File: config.mk
export PLATFORM = asap7
export DESIGN_NAME = spi_burst_master
export DESIGN_NICKNAME = d
export VERILOG_FILES = /design/src/rtl/spi_burst_pkg.sv /design/src/rtl/spi_burst_rd_fifo.sv /design/src/rtl/spi_burst_master.sv
export SDC_FILE = /design/constraint.sdc
export NUM_CORES = 1
export LEC_CHECK = 0
export ABC_CLOCK_PERIOD_IN_PS = 610
export BUFFER_PORTS_ARGS = -buffer_cell BUFx4_ASAP7_75t_R
export CAP_MARGIN = 40
export CORE_ASPECT_RATIO = 0.5
export CORE_UTILIZATION = 50
export CORNER = TC
export DETAILED_ROUTE_END_ITERATION = 7
export PLACE_DENSITY = 0.69
export SYNTH_ARGS = -nofsm -noshare
export SYNTH_HDL_FRONTEND = slang
export SYNTH_SLANG_ARGS = --single-unit
File: constraint.sdc
# times in ps, capacitances in fF
create_clock -name clk -period 610 [get_ports clk]
set_input_delay 91.5 -clock clk [delete_from_list [all_inputs] [get_ports clk]]
set_output_delay 91.5 -clock clk [all_outputs]
set_load 2 [all_outputs]
File: src/rtl/spi_burst_pkg.sv
// Shared definitions for the SPI burst master.
//   state_t  : frame sequencer states
//   RW_READ  : value of the header R/W bit that selects a read burst
//   hdr_bits : number of header bits shifted before the data words
package spi_burst_pkg;

  typedef enum logic [2:0] {
    IDLE,
    HDR,
    STALL,
    XFER,
    DONE
  } state_t;

  localparam logic RW_READ = 1'b1;

  // Header is the R/W bit followed by the full register address.
  function automatic int hdr_bits(input int addr_w);
    return addr_w + 1;
  endfunction

endpackage

File: src/rtl/spi_burst_rd_fifo.sv
// First-word-fall-through FIFO buffering read words from the serial side.
//   clk, rst   : IP clock, asynchronous active-high reset (flushes contents)
//   push       : write push_data this cycle
//   push_data  : word to store
//   pop        : consumer takes the head word this cycle (ignored when empty)
//   pop_data   : current head word
//   valid      : FIFO not empty
//   count      : occupancy, 0..DEPTH
module spi_burst_rd_fifo #(
  parameter int DEPTH = 16,
  parameter int WIDTH = 8
) (
  input  logic                       clk,
  input  logic                       rst,
  input  logic                       push,
  input  logic [WIDTH-1:0]           push_data,
  input  logic                       pop,
  output logic [WIDTH-1:0]           pop_data,
  output logic                       valid,
  output logic [$clog2(DEPTH):0]     count
);

  localparam int AW = $clog2(DEPTH);
  localparam logic [AW:0] FULL = (AW+1)'(DEPTH);

  logic [WIDTH-1:0] mem [DEPTH];
  logic [AW-1:0]    wptr;
  logic [AW-1:0]    rptr;
  logic             do_push;
  logic             do_pop;

  assign do_pop   = pop && (count != '0);
  // A pop in the same cycle frees the slot, so a push on full is still taken.
  assign do_push  = push && ((count != FULL) || do_pop);
  assign pop_data = mem[rptr];
  assign valid    = (count != '0);

  always_ff @(posedge clk) begin
    if (do_push) mem[wptr] <= push_data;
  end

  always_ff @(posedge clk or posedge rst) begin
    if (rst) begin
      wptr  <= '0;
      rptr  <= '0;
      count <= '0;
    end else begin
      if (do_push) wptr <= wptr + 1'b1;
      if (do_pop)  rptr <= rptr + 1'b1;
      case ({do_push, do_pop})
        2'b10:   count <= count + 1'b1;
        2'b01:   count <= count - 1'b1;
        default: count <= count;
      endcase
    end
  end

endmodule

File: src/rtl/spi_burst_master.sv
// SPI master executing multi-word burst reads/writes from a single command.
// A frame is one header {R/W, address} followed by cmd_len+1 data words,
// all MSB-first, spi_clk idling low and each bit low phase then high phase.
//   cmd_valid/cmd_ready/cmd_read/cmd_addr/cmd_len : command handshake (IDLE only)
//   wr_valid/wr_ready/wr_data                     : write word stream
//   rd_valid/rd_ready/rd_data/rd_count            : read FIFO (FWFT) interface
//   busy, done                                    : frame status, done pulses once
//   spi_clk, serial_out, serial_in                : chip pins (SCLK, MOSI, MISO)
module spi_burst_master
  import spi_burst_pkg::*;
#(
  parameter int ADDR_W     = 8,
  parameter int DATA_W     = 8,
  parameter int MAX_BURST  = 16,
  parameter int CLK_DIV    = 4,
  parameter int FIFO_DEPTH = 16
) (
  input  logic                          clk,
  input  logic                          rst,
  input  logic                          cmd_valid,
  output logic                          cmd_ready,
  input  logic                          cmd_read,
  input  logic [ADDR_W-1:0]             cmd_addr,
  input  logic [$clog2(MAX_BURST)-1:0]  cmd_len,
  input  logic                          wr_valid,
  output logic                          wr_ready,
  input  logic [DATA_W-1:0]             wr_data,
  output logic                          rd_valid,
  input  logic                          rd_ready,
  output logic [DATA_W-1:0]             rd_data,
  output logic [$clog2(FIFO_DEPTH):0]   rd_count,
  output logic                          busy,
  output logic                          done,
  input  logic                          serial_in,
  output logic                          serial_out,
  output logic                          spi_clk
);

  localparam int HB    = hdr_bits(ADDR_W);
  localparam int SH_W  = (HB > DATA_W) ? HB : DATA_W;
  localparam int LEN_W = $clog2(MAX_BURST);
  localparam int CNT_W = $clog2(FIFO_DEPTH) + 1;
  localparam int BC_W  = $clog2(SH_W);
  localparam int DIV_W = (CLK_DIV > 1) ? $clog2(CLK_DIV) : 1;

  localparam logic [DIV_W-1:0] DIV_LAST  = DIV_W'(CLK_DIV - 1);
  localparam logic [BC_W-1:0]  HDR_LAST  = BC_W'(HB - 1);
  localparam logic [BC_W-1:0]  DATA_LAST = BC_W'(DATA_W - 1);
  localparam logic [CNT_W-1:0] FIFO_FULL = CNT_W'(FIFO_DEPTH);

  state_t              state;
  state_t              state_nxt;
  logic [DIV_W-1:0]    div_cnt;
  logic [BC_W-1:0]     bit_cnt;
  logic [LEN_W-1:0]    word_cnt;
  logic [LEN_W-1:0]    len_q;
  logic                read_q;
  // Bits still to be sent after the one currently on serial_out.
  logic [SH_W-2:0]     tx_sh;
  // Bits of the read word received so far (its last bit goes straight to the FIFO).
  logic [DATA_W-2:0]   rx_sh;
  logic [DATA_W-1:0]   push_data;

  logic accept;
  logic is_read;
  logic shifting;
  logic phase_end;
  logic rise;
  logic fall;
  logic last_bit;
  logic bit_done;
  logic stall_go;
  logic push;

  assign cmd_ready = (state == IDLE);
  assign busy      = (state != IDLE);
  assign done      = (state == DONE);
  assign accept    = cmd_valid && cmd_ready;
  assign is_read   = (read_q == RW_READ);

  assign shifting  = (state == HDR) || (state == XFER);
  assign phase_end = shifting && (div_cnt == DIV_LAST);
  assign rise      = phase_end && !spi_clk;
  assign fall      = phase_end && spi_clk;
  assign last_bit  = (state == HDR) ? (bit_cnt == HDR_LAST) : (bit_cnt == DATA_LAST);
  assign bit_done  = fall && last_bit;

  // A read word only starts once the FIFO has room for it, so the push below never hits a full FIFO.
  assign stall_go  = (state == STALL) && (is_read ? (rd_count < FIFO_FULL) : wr_valid);
  assign wr_ready  = (state == STALL) && !is_read && wr_valid;

  assign push_data = {rx_sh, serial_in};
  assign push      = rise && (state == XFER) && is_read && (bit_cnt == DATA_LAST);

  always_ff @(posedge clk or posedge rst) begin
    if (rst) state <= IDLE;
    else     state <= state_nxt;
  end

  always_comb begin
    state_nxt = state;
    case (state)
      IDLE:    if (accept) state_nxt = HDR;
      HDR:     if (bit_done) state_nxt = STALL;
      STALL:   if (stall_go) state_nxt = XFER;
      XFER:    if (bit_done) state_nxt = (word_cnt == len_q) ? DONE : STALL;
      DONE:    state_nxt = IDLE;
      default: state_nxt = IDLE;
    endcase
  end

  // Serial clock generation, bit/word counting and MOSI; everything here
  // changes only at a falling spi_clk edge or while spi_clk is low.
  always_ff @(posedge clk or posedge rst) begin
    if (rst) begin
      spi_clk    <= 1'b0;
      serial_out <= 1'b0;
      div_cnt    <= '0;
      bit_cnt    <= '0;
      word_cnt   <= '0;
      read_q     <= 1'b0;
      len_q      <= '0;
    end else if (accept) begin
      spi_clk    <= 1'b0;
      serial_out <= cmd_read;
      div_cnt    <= '0;
      bit_cnt    <= '0;
      word_cnt   <= '0;
      read_q     <= cmd_read;
      len_q      <= cmd_len;
    end else if (stall_go) begin
      serial_out <= is_read ? 1'b0 : wr_data[DATA_W-1];
      div_cnt    <= '0;
      bit_cnt    <= '0;
    end else if (shifting) begin
      if (phase_end) begin
        div_cnt <= '0;
        spi_clk <= ~spi_clk;
        if (fall) begin
          if (last_bit) begin
            bit_cnt    <= '0;
            serial_out <= 1'b0;
            if (state == XFER) word_cnt <= word_cnt + 1'b1;
          end else begin
            bit_cnt    <= bit_cnt + 1'b1;
            serial_out <= tx_sh[SH_W-2];
          end
        end
      end else begin
        div_cnt <= div_cnt + 1'b1;
      end
    end
  end

  always_ff @(posedge clk) begin
    if (accept)
      tx_sh <= (SH_W-1)'(cmd_addr) << (SH_W - 1 - ADDR_W);
    else if (stall_go)
      tx_sh <= is_read ? '0 : ((SH_W-1)'(wr_data[DATA_W-2:0]) << (SH_W - DATA_W));
    else if (fall)
      tx_sh <= tx_sh << 1;
    if (rise && (state == XFER) && is_read)
      rx_sh <= push_data[DATA_W-2:0];
  end

  spi_burst_rd_fifo #(
    .DEPTH (FIFO_DEPTH),
    .WIDTH (DATA_W)
  ) u_rd_fifo (
    .clk       (clk),
    .rst       (rst),
    .push      (push),
    .push_data (push_data),
    .pop       (rd_ready),
    .pop_data  (rd_data),
    .valid     (rd_valid),
    .count     (rd_count)
  );

endmodule

* After elaboration in Yosys (flattened, before gate mapping)
Memories as Yosys holds them, arrays and structs flattened. Cells that the tools add are included. W data, S select, Z words.
Word-level totals: register bits 48, RAM bits 128, output and inout bits 20, memories kept 1
Operators by class: add/subtract/negate cells 7, magnitude comparators 1, eq/ne operators 16, muxes and demuxes 43, bitwise operators 1, reductions and logical operators 33
Memories:
- u_rd_fifo.mem | depth 16, bits a word 8, rd ports 1, clocked after memory_dff 0, wr ports 1, line spi_burst_rd_fifo.sv:26 | logic [WIDTH-1:0] mem [DEPTH];
Operators by type and width (number):
- $mux W4 | 13
- $mux W8 | 4
- $add A4 B1 Y4 const B | 4
- $mux W1 | 15
- $mux W3 | 5
- $logic_and A1 B1 Y1 | 13
- $pmux W3 S4 | 1
- $reduce_bool A2 Y1 | 6
- $reduce_bool A3 Y1 | 4
- $pmux W5 S2 | 1
- $mux W2 | 4
- $ne A2 B2 Y1 const B | 4
- $eq A3 B2 Y1 const B | 2
- $reduce_and A3 Y1 | 2
- $reduce_and A6 Y1 | 1
- $add A5 B1 Y5 const B | 1
- $lt A5 B5 Y1 const B | 1
- $ne A5 B5 Y1 const B | 1
- $reduce_bool A5 Y1 | 1
- $sub A5 B1 Y5 const B | 1
- $eq A2 B2 Y1 const B | 2
- $eq A4 B3 Y1 const B | 1
- $eq A4 B4 Y1 | 1
- $eq A4 B4 Y1 const B | 1
- 10 further kinds | 12

* Depth between registers and ports, before layout
word-level depth 10, depth in mapped cells 14, gate-level depth less buffers 11

* Hierarchy
From an unflattened synthesis, not the netlist that was laid out.
Second synthesis, totals: cell total of the unflattened synthesis 995, area, all modules 127.502 µm²
Modules (own cells, without submodules):
- spi_burst_rd_fifo | times used 1, cells each 803, area an instance 100.719 µm², sequential area each 42.253 µm²
- spi_burst_master | times used 1, cells each 192, area an instance 26.783 µm², sequential area each 11.956 µm²

* Worst setup path after synthesis
No wires, ideal clock.
path kind register to register, start point reg spi_clk, end point reg u_rd_fifo.count[3], library setup time 19.8 ps, arrival time 426.4 ps, path slack 163.8 ps, cell stages (with the launch flop) 13, path buffers 1, cells stage by stage DFFASRHQNx1 -> INVx2 -> OR5x1 -> OR4x1 -> BUFx3 -> AND2x2 -> FAx1 -> INVx1 -> FAx1 -> NAND2x1 -> OA21x2 -> OAI21x1 -> OA211x2
On the way: word-level cells in the longest chain between the ends 8
Ends and longest elaborated chain:
- from (decl) | line spi_burst_master.sv:36 | output logic spi_clk
- from (signal assigned) | line spi_burst_master.sv:138 | spi_clk <= ~spi_clk;
- $logic_not A1 Y1 (*) | line spi_burst_master.sv:83 | assign rise = phase_end && !spi_clk;
- $logic_and A1 B1 Y1 (*) | line spi_burst_master.sv:83
- $logic_and A1 B1 Y1 (*) (3 in a row) | line spi_burst_master.sv:93 | assign push = rise && (state == XFER) && is_read && (bit_cnt == DATA_LAST);
- $logic_and A1 B1 Y1 (*) | line spi_burst_rd_fifo.sv:34 | assign do_push = push && ((count != FULL) || do_pop);
- $eq A2 B1 Y1 or $eq A2 B2 Y1 (tied branches) | line spi_burst_rd_fifo.sv:50 | case ({do_push, do_pop})
- $pmux W5 S2 or $reduce_bool A2 Y1 (tied branches)
- to (signal assigned) | line spi_burst_rd_fifo.sv:51 | 2'b10: count <= count + 1'b1;
- to (signal assigned) | line spi_burst_rd_fifo.sv:52 | 2'b01: count <= count - 1'b1;
- to (signal assigned) | line spi_burst_rd_fifo.sv:53 | default: count <= count;
- to (decl) | line spi_burst_rd_fifo.sv:20 | output logic [$clog2(DEPTH):0] count
Every way passes the cells marked *; elsewhere a longest branch is shown, timed or not. A chain may end at the register's enable or synchronous reset.

* Worst setup path in the final report
start point reg u_rd_fifo.rptr[0], end point out rd_data[6]
On the way: word-level cells in the longest chain between the ends 1
Ends and longest elaborated chain:
- from (decl) | line spi_burst_rd_fifo.sv:28 | logic [AW-1:0] rptr;
- from (signal assigned) | line spi_burst_rd_fifo.sv:49 | if (do_pop) rptr <= rptr + 1'b1;
- $mem_v2 Z16 W8
- to (decl) | line spi_burst_master.sv:30 | output logic [DATA_W-1:0] rd_data,
Every way passes these cells.

==> results.txt <==
* Run status: complete, no violations
* Latest clock arrival within the worst-skew pair: ~80 ps
- Async SR Flop Fraction: roughly a fifth
* Overflow after GRT: 0
- The congestion estimate from routability-driven global placement came to ~0.57.
- Worst slew slack as a fraction of its limit: about a fifth
* Layout overhead on the synthesized area: 7.54%
* Clock slew seen by the registers of the worst setup and hold paths: about 13 ps
* Number of failing setup endpoints in the final timing report: 0
- The worst register-to-register path has a setup slack of approximately 98 ps.
* Root Buffer Master: BUFx8_ASAP7_75t_R
- Kind of capture point of the worst setup path: output pin
- Most frequent cells in the layout: OA21x2_ASAP7_75t_R (150), DFFHQNx1_ASAP7_75t_R (143), AOI21x1_ASAP7_75t_R (118)
* Post-CTS Resized: 0
- The floorplan step defined a die boundary enclosing 342 um^2.
* Max-cap check violation count: 0
- Once the floorplan was initialized, standard cells occupied 51.1% of the core.
- Global-route wire length before repair: about 4300 um
- Total negative slack for setup checks: 0 ps
- Worst endpoint required time: 519 ps
* Routed length on M2: 1120 um
* Launch point of the worst hold path: cmd_len[2]
* Vias in the first global route: roughly 8000
- Number of antenna repair diodes: 0
* Number of search-and-repair iterations in the first detailed-routing pass: 4
- Floorplan die width: ~25 um
- The tightest hold path in the finished design has a slack of 39.9 ps.
- In the synthesized netlist the dominant register cell turns out to be DFFHQNx1_ASAP7_75t_R.
- Top-Level Pins: 47
- After detailed routing, the average wire length per cell comes to ~2.4 um.
* Worst R2R Path Depth: 12
* Max Fclk: 1850 MHz
- Counting I/O delays and the setup requirement, the final critical path takes between 500 and 600 ps.
- Clock buffer count from CTS: 17
* Number of pins with negative max-slew slack in the final report: 0
- Wire length reported by the detailed router: roughly 2700 um
- Final worst path period share: approximately nine tenths
- P_leak: approximately 130 nW
- The mapped netlist covers between 100 and 150 um^2.
* Detailed-placement wirelength estimate: between 1500 and 2000 um
* Violation count after the first detailed-routing iteration: between 200 and 250
- Element type at the critical path start: flop
* Total number of vias: approximately 9200
- Entering global routing, the biggest net connects roughly 110 pins.
- The number of setup buffers added after CTS is 0.
- Dividing total power by cell area gives a power density of ~9000 nW/um^2.
- Number of antenna-violating nets in the routed design: 0
- Max FO, Critical Path: 105
* Critical R2R Capture: u_rd_fifo.count[3]
- Portion of the post-synthesis area used by sequential elements: 40.4%
* CTS tree: built
* Commonest non-fill, non-tap cell in the layout: OA21x2_ASAP7_75t_R
* Number of sinks handled by clock tree synthesis: ~180
* Yosys reg bits: between 150 and 200
* Mean instance size in the synthesized netlist: between 0.1 and 0.15 um^2
- VDD sags by at most approximately 0.004 V.
* Nets@finish: between 1000 and 1500
* Critical Setup Path Class: flop to output pin
- DRC violation count after routing: 0
* # port buffers: 46
- Core Footprint: 262 um^2
- Total number of placement rows: 42
- Wire length on M3: between 1000 and 1500 um
- For the pin with the worst max-slew slack, the measured transition is 253 ps.
- In the routed layout, each cell is associated on average with a via count of 8.11.
- Data on the critical path arrives at its endpoint at approximately 450 ps.
- Synthesis produced a netlist whose cell count is a little over 1000.
* Largest buffer count on any clock path: 2
- For this run, the number of Yosys warnings is 1.
* Detailed-routed wire length on M4: 202 um
- Hold violation count in the final report: 0
- Counting instances, the worst hold path has a depth of 3.
- CTS H-tree lvls: 4
- Setup repair after global routing missed its margin: no
* Count of different cell masters after synthesis: 37
- Kind of path behind the tightest hold check: input port to flop
* Setup clock skew after layout: just under 7 ps
- The post-route netlist has roughly 36% of its cells at a drive strength greater than 1.
- Die height: 13.6 um
- Worst r2r src: state[2]
- Power, Total: roughly 1.3 mW
* GR Util All Layers: under 10%
- The number of hold buffers added after CTS was 0.
* Min-Delay Endpoint: len_q[2]
power by group:
group          switching [mW]  total, mW  internal (mW)  leakage, nW
combinational           0.246      0.498          0.252         81.8
clock                   0.139      0.377          0.238         10.9
sequential             0.0665      0.454          0.387         36.3
state kept, by name (all words and copies together) (netlist names):
name             flops
tx_sh                8
state                3
rx_sh                7
u_rd_fifo.mem      128
u_rd_fifo.wptr       4
spi_clk              1
div_cnt              2
word_cnt             4
u_rd_fifo.rptr       4
bit_cnt              4
serial_out           1
u_rd_fifo.count      5
is_read              1
len_q                4
worst max-delay path, stage by stage, from the launching register on:
cell and delay (ps):
DFFASRHQNx1_ASAP7_75t_R 68, BUFx6f_ASAP7_75t_R 56, INVx1_ASAP7_75t_R 62, OA211x2_ASAP7_75t_R 61, AO21x1_ASAP7_75t_R 27, AO21x1_ASAP7_75t_R 23, AO21x1_ASAP7_75t_R 21, BUFx4_ASAP7_75t_R 28
metal layers:
layer / up-vias / GRT usage, % / part of all wire, %
M1: 3484 / - / -
M2: 5199 / 23.5 / 41
M3: 418 / 19.8 / 49
M4: 59 / 2.45 / 7.5
M5: 0 / 2.23 / 2.3
M6: 0 / 0 / 0
M7: - / 0 / 0
final cells by class:
cell class	instances	area (um^2)
Timing Repair Buffer	60	5.98
Tie cell	33	1.44
Inverter	104	4.59
Clock buffer	27	6.90
Tap cell	84	2.45
Multi-Input combinational cell	641	68.3
Sequential cell	176	54.2
Clock inverter	4	0.292
Fill cell	1331	118
worst max-delay path by stage:
stage / start / endpoint / slack (ps) / cells after the start
floorplan: spi_clk / u_rd_fifo.count[3] / 164 / 12
global placement: state[2] / u_rd_fifo.count[3] / 117 / 12
detailed placement: state[2] / u_rd_fifo.count[3] / 106 / 12
CTS: u_rd_fifo.rptr[0] / rd_data[5] / 56 / 7
global route: u_rd_fifo.rptr[0] / rd_data[6] / 50 / 7
finish: u_rd_fifo.rptr[0] / rd_data[6] / 71 / 7
cells by family (layout without fill, tap and decap cells):
logic type,Yosys count,count (layout),share of synthesized area [%]
flops,176,176,40.4
other cells,1,33,0.0326
simple gates,218,218,15.7
buf+inv,189,195,8.58
compound gates,409,409,33.6
xor+xnor,12,12,1.44
fa+ha+maj,2,2,0.305
cell usage after synthesis, types with 2 or more instances:
| library cell | number | area, um^2 |
|---|---|---|
| AND4x1_ASAP7_75t_R | 4 | 0.408 |
| AND5x1_ASAP7_75t_R | 4 | 0.467 |
| FAx1_ASAP7_75t_R | 2 | 0.408 |
| XOR2x2_ASAP7_75t_R | 5 | 0.802 |
| AO21x1_ASAP7_75t_R | 46 | 4.02 |
| XNOR2x2_ASAP7_75t_R | 7 | 1.12 |
| OA21x2_ASAP7_75t_R | 150 | 15.3 |
| INVx1_ASAP7_75t_R | 101 | 4.42 |
| AOI21x1_ASAP7_75t_R | 118 | 13.8 |
| AO32x1_ASAP7_75t_R | 3 | 0.350 |
| BUFx6f_ASAP7_75t_R | 8 | 1.17 |
| OR4x1_ASAP7_75t_R | 6 | 0.612 |
| AO222x2_ASAP7_75t_R | 7 | 1.22 |
| INVx2_ASAP7_75t_R | 3 | 0.175 |
| DFFHQNx1_ASAP7_75t_R | 143 | 41.7 |
| AND2x2_ASAP7_75t_R | 15 | 1.31 |
| OR3x1_ASAP7_75t_R | 32 | 2.80 |
| OR2x2_ASAP7_75t_R | 18 | 1.57 |
| BUFx2_ASAP7_75t_R | 68 | 4.96 |
| DFFASRHQNx1_ASAP7_75t_R | 33 | 12.5 |
| AND5x2_ASAP7_75t_R | 2 | 0.583 |
| OR5x1_ASAP7_75t_R | 10 | 1.17 |
| AOI211x1_ASAP7_75t_R | 2 | 0.350 |
| NOR2x2_ASAP7_75t_R | 14 | 2.04 |
| NAND2x1_ASAP7_75t_R | 79 | 6.91 |
| AND3x1_ASAP7_75t_R | 21 | 1.84 |
| AO221x1_ASAP7_75t_R | 2 | 0.292 |
| OA211x2_ASAP7_75t_R | 60 | 7.00 |
| OAI21x1_ASAP7_75t_R | 18 | 2.10 |
| NOR2x1_ASAP7_75t_R | 11 | 0.962 |
| BUFx3_ASAP7_75t_R | 9 | 0.787 |
through the flow:
step                cell area, um^2  instances  setup slack, ps  utilization [%]
floorplan                       135       1039              164                -
global placement                137       1098              117             52.3
detailed placement              137       1098              106             52.3
CTS                             144       1129             56.3             55.0
global route                    144       1129             50.4             55.0
finish                          144       1129             70.7             55.0
(Power assumes the default switching activity.)
